<file path="src/rtl/core_pkg.sv">
// Shared types and constants for the RV32I multi-cycle control path.
package core_pkg;

  typedef enum logic [2:0] {
    S_IDLE,
    S_FETCH,
    S_DECODE,
    S_EXECUTE,
    S_MEM,
    S_WB,
    S_TRAP
  } seq_state_t;

  typedef enum logic [1:0] {
    CAUSE_NONE       = 2'd0,
    CAUSE_MISALIGNED = 2'd1,
    CAUSE_ILLEGAL    = 2'd2
  } trap_cause_t;

  localparam logic [31:0] NOP_INST = 32'h0000_0013;

endpackage

</file>
<file path="src/rtl/core_sequencer_pc_next.sv">
// Next-PC selection: jalr target, pc-relative jump/branch target, or sequential pc+4.
module pc_next #(
  parameter int XLEN = 32
) (
  input  logic [XLEN-1:0] pc,
  input  logic [XLEN-1:0] imm,
  input  logic [XLEN-1:0] rs1_data,
  input  logic            jal,
  input  logic            jalr,
  input  logic            branch,
  input  logic            branch_taken,
  output logic [XLEN-1:0] next_pc,
  output logic [XLEN-1:0] pc_plus4
);

  logic signed [XLEN-1:0] imm_s;
  logic        [XLEN-1:0] jalr_sum;
  logic        [XLEN-1:0] rel_target;

  assign imm_s      = imm;
  assign pc_plus4   = pc + XLEN'(4);
  assign rel_target = pc + imm_s;
  assign jalr_sum   = rs1_data + imm_s;

  // jalr clears bit 0 of the target; bit 1 is kept so misalignment can trap later
  always_comb begin
    next_pc = pc_plus4;
    if (jalr) begin
      next_pc = {jalr_sum[XLEN-1:1], 1'b0};
    end else if (jal || (branch && branch_taken)) begin
      next_pc = rel_target;
    end
  end

endmodule

</file>
<file path="src/rtl/core_sequencer.sv">
// Handshake-driven multi-cycle sequencer: owns pc, instruction register, retire counter and trap state.
module core_sequencer
  import core_pkg::*;
#(
  parameter int              XLEN     = 32,
  parameter logic [XLEN-1:0] RESET_PC = '0,
  parameter int              CNT_W    = 32
) (
  input  logic             clk,
  input  logic             reset,
  input  logic             run,
  output logic             imem_req,
  output logic [XLEN-1:0]  imem_addr,
  input  logic             imem_ack,
  input  logic [31:0]      imem_rdata,
  output logic [31:0]      inst,
  input  logic             dc_illegal,
  input  logic             dc_branch,
  input  logic             dc_jal,
  input  logic             dc_jalr,
  input  logic             dc_load,
  input  logic             dc_store,
  input  logic [XLEN-1:0]  dc_imm,
  input  logic [XLEN-1:0]  rs1_data,
  input  logic             branch_taken,
  output logic             dmem_req,
  output logic             dmem_we,
  input  logic             dmem_ack,
  input  logic [XLEN-1:0]  dmem_rdata,
  output logic [XLEN-1:0]  ld_data,
  output logic             rf_we,
  output logic [XLEN-1:0]  pc,
  output logic [XLEN-1:0]  pc_plus4,
  output logic [CNT_W-1:0] retired,
  output logic             trap,
  output logic [1:0]       trap_cause
);

  seq_state_t       state_q, state_d;
  trap_cause_t      cause_q, trap_code;
  logic [XLEN-1:0]  pc_q;
  logic [XLEN-1:0]  next_pc;
  logic [31:0]      inst_q;
  logic [XLEN-1:0]  ld_data_q;
  logic [CNT_W-1:0] retired_q;
  logic             store_q;
  logic             wb_we_q;

  pc_next #(.XLEN(XLEN)) u_pc_next (
    .pc           (pc_q),
    .imm          (dc_imm),
    .rs1_data     (rs1_data),
    .jal          (dc_jal),
    .jalr         (dc_jalr),
    .branch       (dc_branch),
    .branch_taken (branch_taken),
    .next_pc      (next_pc),
    .pc_plus4     (pc_plus4)
  );

  always_ff @(posedge clk or negedge reset) begin
    if (!reset) begin
      state_q <= S_IDLE;
    end else begin
      state_q <= state_d;
    end
  end

  // A misaligned pc is caught on the way into FETCH, so no fetch request is ever issued for it
  always_comb begin
    state_d   = state_q;
    trap_code = CAUSE_NONE;
    case (state_q)
      S_IDLE: begin
        if (run) begin
          if (pc_q[1:0] != 2'b00) begin
            state_d   = S_TRAP;
            trap_code = CAUSE_MISALIGNED;
          end else begin
            state_d = S_FETCH;
          end
        end
      end
      S_FETCH:   if (imem_ack) state_d = S_DECODE;
      S_DECODE: begin
        if (dc_illegal) begin
          state_d   = S_TRAP;
          trap_code = CAUSE_ILLEGAL;
        end else begin
          state_d = S_EXECUTE;
        end
      end
      S_EXECUTE: state_d = (dc_load || dc_store) ? S_MEM : S_WB;
      S_MEM:     if (dmem_ack) state_d = S_WB;
      S_WB: begin
        if (!run) begin
          state_d = S_IDLE;
        end else if (next_pc[1:0] != 2'b00) begin
          state_d   = S_TRAP;
          trap_code = CAUSE_MISALIGNED;
        end else begin
          state_d = S_FETCH;
        end
      end
      S_TRAP:    state_d = S_TRAP;
      default:   state_d = S_IDLE;
    endcase
  end

  // Store/writeback qualifiers are latched in EXECUTE so MEM/WB strobes come from flops
  always_ff @(posedge clk or negedge reset) begin
    if (!reset) begin
      pc_q      <= RESET_PC;
      inst_q    <= NOP_INST;
      ld_data_q <= '0;
      retired_q <= '0;
      cause_q   <= CAUSE_NONE;
      store_q   <= 1'b0;
      wb_we_q   <= 1'b0;
    end else begin
      if (state_q == S_FETCH && imem_ack) begin
        inst_q <= imem_rdata;
      end
      if (state_q == S_EXECUTE) begin
        store_q <= dc_store;
        wb_we_q <= !(dc_branch || dc_store);
      end
      if (state_q == S_MEM && dmem_ack && dc_load) begin
        ld_data_q <= dmem_rdata;
      end
      if (state_q == S_WB) begin
        pc_q      <= next_pc;
        retired_q <= retired_q + CNT_W'(1);
      end
      if (state_q != S_TRAP && state_d == S_TRAP) begin
        cause_q <= trap_code;
      end
    end
  end

  assign imem_req   = (state_q == S_FETCH);
  assign imem_addr  = pc_q;
  assign dmem_req   = (state_q == S_MEM);
  assign dmem_we    = (state_q == S_MEM) && store_q;
  assign rf_we      = (state_q == S_WB) && wb_we_q;
  assign inst       = inst_q;
  assign ld_data    = ld_data_q;
  assign pc         = pc_q;
  assign retired    = retired_q;
  assign trap       = (state_q == S_TRAP);
  assign trap_cause = cause_q;

endmodule
</file>
<file path="config.mk">
export PLATFORM = ihp-sg13g2
export DESIGN_NAME = core_sequencer
export DESIGN_NICKNAME = d
export VERILOG_FILES = /design/src/rtl/core_pkg.sv /design/src/rtl/core_sequencer_pc_next.sv /design/src/rtl/core_sequencer.sv
export SDC_FILE = /design/constraint.sdc
export NUM_CORES = 1
export LEC_CHECK = 0
export CAP_MARGIN = 25
export CORE_MARGIN = 24
export CORE_UTILIZATION = 60
export CTS_CLUSTER_SIZE = 5
export DETAILED_ROUTE_END_ITERATION = 12
export DONT_BUFFER_PORTS = 1
export PLACE_DENSITY = 0.78
export SYNTH_ARGS = -nofsm -noshare
export SYNTH_HDL_FRONTEND = slang
export SYNTH_SLANG_ARGS = --single-unit
</file>
<file path="constraint.sdc">
create_clock -name clk -period 3.67 [get_ports clk]
set_input_delay 0.734 -clock clk [delete_from_list [all_inputs] [get_ports clk]]
set_output_delay 0.734 -clock clk [all_outputs]
set_load 0.005 [all_outputs]
</file>
==> results.md, run 1 <==
- Avg WL per Cell: 36.0 um
- Port buffer count: 0
- Count leader, synth: dfrbpq_1
- Synthesized area: 18300 um^2
- Critical path class: reg2out
- Starting Density: 61.6%
- Tapcells: 0
- Max IR drop VDD: 8340 uV
- Final critical-path setup slack: about 0.29 ns
- Critical Path RT: just under 3 ns
- Hold_buf cts: 0
- Largest net degree at the start of global routing: 136
- Skew final: 0.0198 ns
- Clock-pin slew on the worst setup and hold paths: about 0.02 ns
- Count of final setup violators: 0
- Post-synthesis sequential area ratio: between 30% and 40%
- First-pass GRT wire length: 65.3 mm
- Routability congestion estimate: 0.616
- Startpoint Class: flip-flop
- Footprint of the multi-input gates: 10200 um^2
- Synth cell count leaders: dfrbpq_1 (135), buf_1 (129), nand2_1 (124)
- # IOs: 339
- Total GRT Usage: between 10% and 20%
- Status: finished, violations left
- CP Capture Type: output port
- Post-synth top area cell: dfrbpq_1
- H-Tree Depth: 5
- Crit path arrival time: 2.65 ns
- Leakage: just under 0.8 uW
- Hold Violations, Final: 0
- Post-synthesis cell type count: 35
- Max transition margin: 84.8%
- MaxCap Viol Count: 0
- Area share of the largest cell type after synthesis: 36.2%
- Die height: 222 um
- # fillers: 1467
- TritonCTS Buffers: 49
- Std-Cell Core Area: 29600 um^2
- Register area: 6610 um^2
- Clock Sinks: 135
- CTS tree: built
- Worst hold-check path type: reg2reg
- Max Clock Freq: 0.296 GHz
- CTS Buffer Depth: 3
- Tcrit/Tclk final: roughly 92%
- Dpl hpwl: 34.4 mm
- Synth top area cells: dfrbpq_1 (36%), xnor2_1 (8.9%), mux2_1 (7.7%)
- RSZ-0062 raised after global routing: false
- N_diodes: 0
- Skew-Pair Late Insertion Delay: 0.37 ns
- Slew @ Worst Pin: between 0.3 and 0.4 ns
- Routed WL: 44.9 mm
- Main synth FF type: dfrbpq_1
- Pins over their fanout limit: 1
- Avg Cell Area, Syn: 14.3 um^2
- Clk root buf: buf_8
- Setup Fix Bufs, Post-CTS: 0
- Syn_nets: 1418
- Die Wd: around 220 um
- Via count: between 8000 and 9000
- CP max FO: 7
- Final Max Tran Viols: 0
- Total gr overflow: 0
- Violated checks: fanout limit
- Die area: 49500 um^2
- Number of global-route vias before repair: 8477
- DRC viols: 0
- Area Overhead vs Synth: 4.42%
- Antenna violations before repair: 0
- Power density cells: 359 nW/um^2
- Post-Syn Instances: between 1000 and 1500
- Initial DRC Count: 654
- Row count: 45
- Yosys warning total: 1
- Number of synthesized register bits: 135
- Nets@finish: between 1000 and 1500
- Crit path time final: 3.38 ns
- Drt via density: 7.05
- Setup total negative slack: 0 ns
- Final ANT Viol Nets: 0
- Detailed Routing Iterations Pass 1: 4
- Setup Slack @ Placement: 0.600 ns
- Layout cell share with drive strength beyond 1: approximately 4.8%
- Post_cts resized: 0
## cell type report
type                    count  area share, %
flip-flops and latches    135           34.7
repair buffers             61           2.32
inverters                  54           1.54
multi-input cells         941           53.3
clock inverters             7          0.200
clock buffers              49           7.89
## per-layer routing
| layer | vias up | global-route usage [%] | wire [um] |
|---|---|---|---|
| Metal1 | 4309 | - | - |
| Metal2 | 4203 | 28.3 | 21900 |
| Metal3 | 285 | 19.3 | 21500 |
| Metal4 | 0 | 0.206 | 1620 |
| Metal5 | - | 0 | 0 |
## kinds of logic after synthesis
group | share of synthesized area (%)
AO/OA/AOI/OAI | 14.2
buffers and inverters | 8.06
flip-flops | 36.2
AND/OR/NAND/NOR | 21.6
XOR/XNOR | 12.2
multiplexers | 7.65
## placed cells by master (no fill, tap or decap), types with 3 or more instances in the layout
master / instances
a21o_1: 29
a21oi_1: 78
a221oi_1: 28
a22oi_1: 20
and2_1: 29
and3_1: 17
and3_2: 4
and4_1: 9
buf_1: 61
buf_16: 16
buf_8: 33
dfrbpq_1: 135
inv_1: 61
mux2_1: 77
nand2_1: 124
nand2b_1: 20
nand3_1: 45
nand3b_1: 5
nand4_1: 8
nor2_1: 116
nor2b_1: 13
nor3_1: 26
nor4_1: 8
o21ai_1: 96
or2_1: 24
or3_1: 3
xnor2_1: 112
xor2_1: 42
## where the power goes
part           total (uW)  internal (uW)  switching [uW]
Combinational        1850            816            1030
Sequential           3140           2740             402
Clock                1850           1300             556
## per-stage QoR
| stage | hold WS, ns | total power (uW) | cells | cell area, um^2 | utilization, % |
|---|---|---|---|---|---|
| CTS | 0.312 | 6850 | 1247 | 19100 | 64.3 |
| detailed placement | 0.295 | 4940 | 1191 | 17500 | 59.1 |
| global route | 0.326 | 7180 | 1247 | 19100 | 64.3 |
| finish | 0.309 | 6840 | 1247 | 19100 | 64.3 |
| global placement | 0.291 | 4900 | 1191 | 17500 | 59.1 |
| floorplan | 0.268 | 4530 | 1278 | 18300 | - |
## worst max-delay path, stage by stage, from the launching register on
cell	delay, ns
dfrbpq_1	0.31
and4_1	0.29
nand4_1	0.14
buf_1	0.12
or3_1	0.25
nor3_2	0.20
nand2_2	0.12
nor2_1	0.16
and3_1	0.22
nand3_1	0.17
or2_1	0.15
xnor2_1	0.15
## registers in the layout, summed over array words and instances, names as in the netlist
name	cells
wb_we_q	1
store_q	1
retired	32
ld_data	32
state_q	3
trap_cause	2
inst	32
imem_addr	32
## worst paths after layout
kind / from / end / slack [ns] / depth (start not counted)
setup / recovery: imem_addr[4]$_DFFE_PN0P_ / pc_plus4[31] / 0.29 / 11
hold / removal: wb_we_q$_DFFE_PN0P_ / wb_we_q$_DFFE_PN0P_ / 0.31 / 1
setup reg to reg: state_q[0]$_DFF_PN0_ / retired[29]$_DFFE_PN0P_ / 0.81 / 13
hold reg to reg: wb_we_q$_DFFE_PN0P_ / wb_we_q$_DFFE_PN0P_ / 0.31 / 1
max in group asynchronous: reset / imem_addr[21]$_DFFE_PN0P_ / 3.11 / 0
min in group asynchronous: reset / ld_data[0]$_DFFE_PN0P_ / 0.47 / 0
No activity file was read; power rests on OpenSTA's default activity.
==> run 2, diff against run 1 <==
--- a/config.mk
+++ b/config.mk
@@ -5,12 +5,15 @@
 export SDC_FILE = /design/constraint.sdc
 export NUM_CORES = 1
 export LEC_CHECK = 0
+export ABC_AREA = 1
 export CAP_MARGIN = 25
+export CORE_ASPECT_RATIO = 1.75
 export CORE_MARGIN = 24
 export CORE_UTILIZATION = 60
 export CTS_CLUSTER_SIZE = 5
 export DETAILED_ROUTE_END_ITERATION = 12
 export DONT_BUFFER_PORTS = 1
+export HOLD_SLACK_MARGIN = 0.05
 export PLACE_DENSITY = 0.78
 export SYNTH_ARGS = -nofsm -noshare
 export SYNTH_HDL_FRONTEND = slang
==> results.md, run 2 <==
- Post-Syn Instances: 1226 (-4.1%)
- Slew @ Worst Pin: 0.388 ns (+0.00729 ns)
- Status: finished, violations left
- CP Capture Type: output port
- Reg power frac: 46.9% (+1.0 points)
- Power density cells: 369 nW/um^2 (+2.9%)
- Largest net degree at the start of global routing: 136 (unchanged)
- Starting Density: 61.2% (-0.38 points)
- First-pass GRT wire length: 61.3 mm (-6.1%)
- Final critical-path setup slack: 0.157 ns (-0.134 ns)
- Crit path time final: 3.51 ns (+0.134 ns)
- Avg WL per Cell: 31.4 um (-13%)
- Die Wd: 173 um (-22%)
- Routed WL: 41.9 mm (-6.8%)
- Max IR drop VDD: 11900 uV (+42%)
- Synth cell count leaders: nand2_1 (238), inv_1 (173), dfrbpq_1 (135)
- Post-synthesis cell type count: 32 (-8.6%)
- Most frequent cells in the layout: nand2_1 (224), inv_1 (177), dfrbpq_1 (132)
- Avg Cell Area, Syn: 13.5 um^2 (-5.7%)
- Critical path, cell by cell: nand2_2 > nor3_2 > nand2_2 > nor2_2 > inv_2 > nor2_2 > inv_2 > nor3_2 > nand2_2 > nor3_2 > nand2_2 > nor3_2 > nand4_1 > buf_2 > nor4_2 > nand4_1 > nor2_2 > nand4_1 > nor2_1 > xor2_1
- Switching Fraction: 29.7% (+0.56 points)
- Violated checks: fanout limit
- Fin area: 18500 um^2 (-3.0%)
- Synthesized area: 16500 um^2 (-9.5%)
- Critical Path RT: 2.94 ns (about the same)
- Via count: 8388 (-4.6%)
- DRC viols: 0 (unchanged)
- # fillers: 1326 (-9.6%)
- Net Switching: 2030 uW (+1.8%)
- Leakage: 0.650 uW (-17%)
- Post-synth top area cell: dfrbpq_1
- Max transition margin: 84.5% (-0.29 points)
- Clock-pin slew on the worst setup and hold paths: 0.03 ns (about the same)
- Port buffer count: 0 (unchanged)
- TritonCTS Buffers: 49 (unchanged)
- Count of final setup violators: 0 (unchanged)
- Initial DRC Count: 597 (-8.7%)
- Worst hold-check path type: reg2reg
- Yosys warning total: 1 (unchanged)
- Critical path class: reg2out
- Setup Slack @ Placement: -0.184 ns (-0.784 ns)
- Commonest non-fill, non-tap cell in the layout: nand2_1
- # IOs: 339 (unchanged)
- Max Clock Freq: 0.285 GHz (-3.8%)
- Dpl hpwl: 31.7 mm (-7.7%)
- Pins over their fanout limit: 1 (unchanged)
- Total GRT Usage: 11.7% (-0.020 points)
- Skew-Pair Late Insertion Delay: 0.37 ns (about the same)
- H-Tree Depth: 5 (unchanged)
- Row count: 57 (+27%)
- Post-synthesis sequential area ratio: 40.0% (+3.8 points)
- Area Overhead vs Synth: 12.0%
- Antenna violations before repair: 0 (unchanged)
- Syn_nets: 1366 (-3.7%)
- Layout cell share with drive strength beyond 1: 10.9% (+6.1 points)
- Routability congestion estimate: 0.642 (+4.3%)
- Max incr delay on CP: 0.21 ns (-0.10 ns)
- Die height: 268 um (+20%)
- Hold Violations, Final: 0 (unchanged)
- Skew final: 0.0149 ns (-0.00486 ns)
- Startpoint Class: flip-flop
- Main synth FF type: dfrbpq_1
- Synth top area cells: dfrbpq_1 (40%), nand2_1 (10%), mux2_1 (6.8%)
- Tcrit/Tclk final: 95.7% (+3.6 points)
- Pint: 4810 uW (-0.94%)
- Detailed Routing Iterations Pass 1: 4 (unchanged)
- Crit path arrival time: 2.78 ns (+0.13 ns)
- Gate power share: 25.6% (-1.4 points)
- Die area: 46400 um^2 (-6.2%)
- CTS Buffer Depth: 3 (unchanged)
- RSZ-0062 raised after global routing: true
- Tapcells: 0 (unchanged)
- Total gr overflow: 0 (unchanged)
- CTS tree: built
- Number of global-route vias before repair: 7944 (-6.3%)
- CP max FO: 3 (-4)
- Count leader, synth: nand2_1
- MaxCap Viol Count: 0 (unchanged)
- Final Max Tran Viols: 0 (unchanged)
- Clock Sinks: 135 (unchanged)
- Std-Cell Core Area: 27000 um^2 (-8.9%)
- Placed inst area: 16400 um^2 (-6.1%)
- Final ANT Viol Nets: 0 (unchanged)
- Slowest-stage cell, CP: xor2_1
- Number of synthesized register bits: 135 (unchanged)
- Nets@finish: 1470 (+6.4%)
- Area share of the largest cell type after synthesis: 40.0% (+3.8 points)
- Drt via density: 6.28 (-11%)
- Clk root buf: buf_8
- N_diodes: 0 (unchanged)
- Clock share of power: 27.5% (+0.4 points)
-- run 2: repair_timing --
| action | in CTS | in global routing |
|---|---|---|
| endpoints found under the hold margin | 0 | 0 |
| endpoints found under the setup margin | 5 | 14 |
| hold buffers | 0 | 0 |
| resized for setup | 6 | 24 |
| setup buffers | 11 | 44 |
| pin swaps | 3 | 26 |
-- run 2: worst max-delay path: cells and delay by family (launching register included) --
kind	cells	cell delay [ns]
xor+xnor	1	0.21
buf+inv	3	0.19
flops	1	0.19
simple gates	16	1.83
-- run 2: cells by family (layout without fill, tap and decap cells) --
| logic type | Yosys count | in the layout | synth area share (%) |
|---|---|---|---|
| simple gates | 537 | 537 | 27.3 |
| buf+inv | 239 | 348 | 9.06 |
| compound gates | 180 | 180 | 10.4 |
| flops | 135 | 135 | 40.0 |
| xor+xnor | 73 | 73 | 6.41 |
| mux | 62 | 62 | 6.81 |
-- run 2: layer usage --
layer   GRT usage (%)  wire, um  vias to the layer above
Metal1              -         -                     4202
Metal2           28.9     20600                     3878
Metal3           18.5     18900                      308
Metal4          0.625      2370                        0
Metal5              0         0                        -
-- run 2: worst paths after layout --
check | startpoint | end | slack (ns) | cells past startpoint
setup / recovery | imem_addr[2]$_DFFE_PN0P_ | pc_plus4[31] | 0.16 | 20
hold / removal | inst[0]$_DFFE_PN1P_ | inst[0]$_DFFE_PN1P_ | 0.29 | 2
setup reg to reg | imem_addr[1]$_DFFE_PN0P_ | imem_addr[30]$_DFFE_PN0P_ | 0.32 | 36
hold reg to reg | inst[0]$_DFFE_PN1P_ | inst[0]$_DFFE_PN1P_ | 0.29 | 2
max in group asynchronous | reset | imem_addr[8]$_DFFE_PN0P_ | 3.09 | 0
min in group asynchronous | reset | retired[15]$_DFFE_PN0P_ | 0.48 | 0
-- run 2: final cells by class --
cell class	count	area, um^2	area share [%]
Timing Repair Buffer	114	835	4.51
Clock inverter	7	38.1	0.206
Sequential cell	135	6620	35.8
Clock buffer	49	1500	8.13
Inverter	178	994	5.38
Multi-Input combinational cell	852	8510	46.0
-- run 2: power groups by stage --
stage | combinational (uW) | sequential (uW) | clock, uW
global placement | 1620 | 3190 | 0
CTS | 1690 | 3200 | 1880
floorplan | 1360 | 3020 | 0
detailed placement | 1650 | 3210 | 0
global route | 1960 | 3260 | 1960
finish | 1750 | 3200 | 1880
-- run 2: through the flow --
| step | setup TNS [ns] | utilization (%) | std cells | hold WS (ns) | power [uW] |
|---|---|---|---|---|---|
| after floorplan | 0 | - | 1226 | 0.264 | 4370 |
| after global placement | -0.278 | 60.9 | 1224 | 0.278 | 4820 |
| final | 0 | 68.5 | 1335 | 0.290 | 6830 |
| after detailed placement | -0.422 | 60.9 | 1224 | 0.283 | 4860 |
| after global routing | -0.155 | 68.5 | 1335 | 0.309 | 7190 |
| after CTS | 0 | 67.0 | 1291 | 0.290 | 6780 |
==> run 3, diff against run 2 <==
--- a/config.mk
+++ b/config.mk
@@ -9,12 +9,12 @@
 export CAP_MARGIN = 25
 export CORE_ASPECT_RATIO = 1.75
 export CORE_MARGIN = 24
-export CORE_UTILIZATION = 60
+export CORE_UTILIZATION = 58
 export CTS_CLUSTER_SIZE = 5
 export DETAILED_ROUTE_END_ITERATION = 12
 export DONT_BUFFER_PORTS = 1
 export HOLD_SLACK_MARGIN = 0.05
-export PLACE_DENSITY = 0.78
+export PLACE_DENSITY = 0.79
 export SYNTH_ARGS = -nofsm -noshare
 export SYNTH_HDL_FRONTEND = slang
 export SYNTH_SLANG_ARGS = --single-unit
==> constraint.sdc (replaced) <==
create_clock -name clk -period 2.83 [get_ports clk]
set_input_delay 0.566 -clock clk [delete_from_list [all_inputs] [get_ports clk]]
set_output_delay 0.566 -clock clk [all_outputs]
set_load 0.005 [all_outputs]
==> results.md, run 3 (synthesis results as in run 2) <==
- Total gr overflow: 0 (unchanged)
- # IOs: 339 (unchanged)
- Total GRT Usage: 13.4% (+1.7 points)
- Skew-Pair Late Insertion Delay: 0.38 ns (about the same)
- Tapcells: 0 (unchanged)
- Avg WL per Cell: 31.3 um (-0.25%)
- Row count: 58 (+1.8%)
- First-pass GRT wire length: 71.0 mm (+16%)
- Slew @ Worst Pin: 0.411 ns (+0.0231 ns)
- Max Clock Freq: 0.282 GHz
- Dpl hpwl: 33.6 mm (+6.0%)
- Tcrit/Tclk final: 125%
- Critical path class: in2reg
- CP max FO: 2 (-1)
- Final Max Tran Viols: 0 (unchanged)
- Starting Density: 59.2% (-2.0 points)
- Via count: 10081 (+20%)
- Footprint of the multi-input gates: 8620 um^2 (+1.4%)
- Most frequent cells in the layout: buf_1 (357), nand2_1 (215), inv_1 (176)
- Register area: 6620 um^2 (about the same)
- Layout cell share with drive strength beyond 1: 12.0% (+1.1 points)
- Leakage: 0.609 uW (-6.4%)
- N_diodes: 0 (unchanged)
- Crit path arrival time: 3.78 ns (+1.00 ns)
- H-Tree Depth: 5 (unchanged)
- Max IR drop VDD: 14400 uV (+21%)
- Max transition margin: 83.6% (-0.92 points)
- RSZ-0062 raised after global routing: true
- Final critical-path setup slack: -0.715 ns (-0.872 ns)
- Critical Path RT: 3.07 ns (+0.13 ns)
- Startpoint Class: primary input
- Antenna violations before repair: 0 (unchanged)
- Metal2 WL: 23.9 mm (+16%)
- Power density cells: 465 nW/um^2 (+26%)
- Status: finished, violations left
- Slowest-stage cell, CP: a21oi_2
- Count of final setup violators: 26 (+26)
- Routed WL: 49.9 mm (+19%)
- Violated checks: fanout limit, setup timing
- Die area: 47600 um^2 (+2.7%)
- Clock Sinks: 135 (unchanged)
- Max incr delay on CP: 0.12 ns (-0.09 ns)
- Clock-pin slew on the worst setup and hold paths: 0.03 ns (about the same)
- Area Overhead vs Synth: 24.7%
- Number of global-route vias before repair: 9309 (+17%)
- Largest net degree at the start of global routing: 136 (unchanged)
- Port buffer count: 0 (unchanged)
- Top layer in use: Metal5
- DRC viols: 0 (unchanged)
- Pins over their fanout limit: 1 (unchanged)
- Routability congestion estimate: 0.651 (+1.4%)
- Initial DRC Count: 885 (+48%)
- Clk root buf: buf_8
- Nets@finish: 1731 (+18%)
- TritonCTS Buffers: 49 (unchanged)
- Drt via density: 6.32 (+0.53%)
- # fillers: 1232 (-7.1%)
- Std-Cell Core Area: 27900 um^2 (+3.3%)
- Final ANT Viol Nets: 0 (unchanged)
- Crit path time final: 3.55 ns
- CTS Buffer Depth: 3 (unchanged)
- Pwr Total: 9570 uW (+40%)
- Die Wd: 176 um (+1.2%)
- CP Capture Type: flip-flop
- Worst hold-check path type: in2reg
- MaxCap Viol Count: 0 (unchanged)
- Hold Violations, Final: 0 (unchanged)
- Setup total negative slack: -9.30 ns (-9.30 ns)
- Commonest non-fill, non-tap cell in the layout: buf_1
- WL Metal3: 20.3 mm (+7.2%)
- Crit-path most repeated cell: buf_1
- Die height: 271 um (+1.4%)
- CTS tree: built
- Skew final: 0.0253 ns (+0.0103 ns)
- Hold_buf cts: 0 (unchanged)
- Metal4 WL: 5.71 mm (+140%)
- Detailed Routing Iterations Pass 1: 5 (+1)
run 3: changes by cell type in the layout (fill, tap and decap cells not counted), sizes merged:
cell / before / now
buf: 163 / 424
run 3: metrics by stage:
stage	util (%)	std cells	setup slack (ns)	hold WS, ns	area [um^2]
after floorplan	-	1226	-0.280	0.264	16500
after global placement	62.2	1346	-0.687	0.282	17400
after detailed placement	62.2	1346	-0.741	0.283	17400
after CTS	73.0	1589	-0.512	0.274	20400
after global routing	73.9	1596	-0.943	0.232	20600
final	73.9	1596	-0.715	0.287	20600
run 3: final timing paths:
| path | start | depth (start not counted) | slack, ns | end |
|---|---|---|---|---|
| setup / recovery | rs1_data[1] | 41 | -0.72 | imem_addr[7]$_DFFE_PN0P_ |
| hold / removal | imem_rdata[1] | 1 | 0.29 | inst[1]$_DFFE_PN1P_ |
| setup reg to reg | imem_addr[1]$_DFFE_PN0P_ | 43 | -0.69 | imem_addr[7]$_DFFE_PN0P_ |
| hold reg to reg | inst[1]$_DFFE_PN1P_ | 2 | 0.30 | inst[1]$_DFFE_PN1P_ |
| max in group asynchronous | reset | 0 | 2.41 | inst[28]$_DFFE_PN0P_ |
| min in group asynchronous | reset | 0 | 0.30 | retired[12]$_DFFE_PN0P_ |
run 3: worst max-delay path: cells and delay by family:
family | cells | cell delay (ns)
AOI/OAI and AO/OA | 3 | 0.25
buffers and inverters | 29 | 2.31
and+or+nand+nor | 9 | 0.63
run 3: what timing repair did:
item,CTS,global route
resized for setup,28,51
setup buffers,193,112
setup endpoints to repair,25,41
hold endpoints to repair,0,0
pin swaps,16,60
run 3: area by class of cell:
type | count | share of cell area, %
Clock inverter | 7 | 0.185
Sequential cell | 135 | 32.2
Timing Repair Buffer | 375 | 13.6
Inverter | 178 | 4.84
Multi-Input combinational cell | 852 | 41.9
Clock buffer | 49 | 7.30
run 3: power by group:
| part | total [uW] | internal [uW] | switching [uW] |
|---|---|---|---|
| clock | 2460 | 1680 | 779 |
| sequential | 4120 | 3600 | 525 |
| combinational | 2990 | 1310 | 1680 |
| total | 9570 | 6590 | 2980 |
run 3: metal layers:
| metal | up-vias | global-route usage [%] |
|---|---|---|
| Metal2 | 4714 | 33.5 |
| Metal4 | 8 | 3.18 |
| Metal1 | 4722 | - |
| Metal3 | 637 | 18.9 |
| Metal5 | - | 0 |
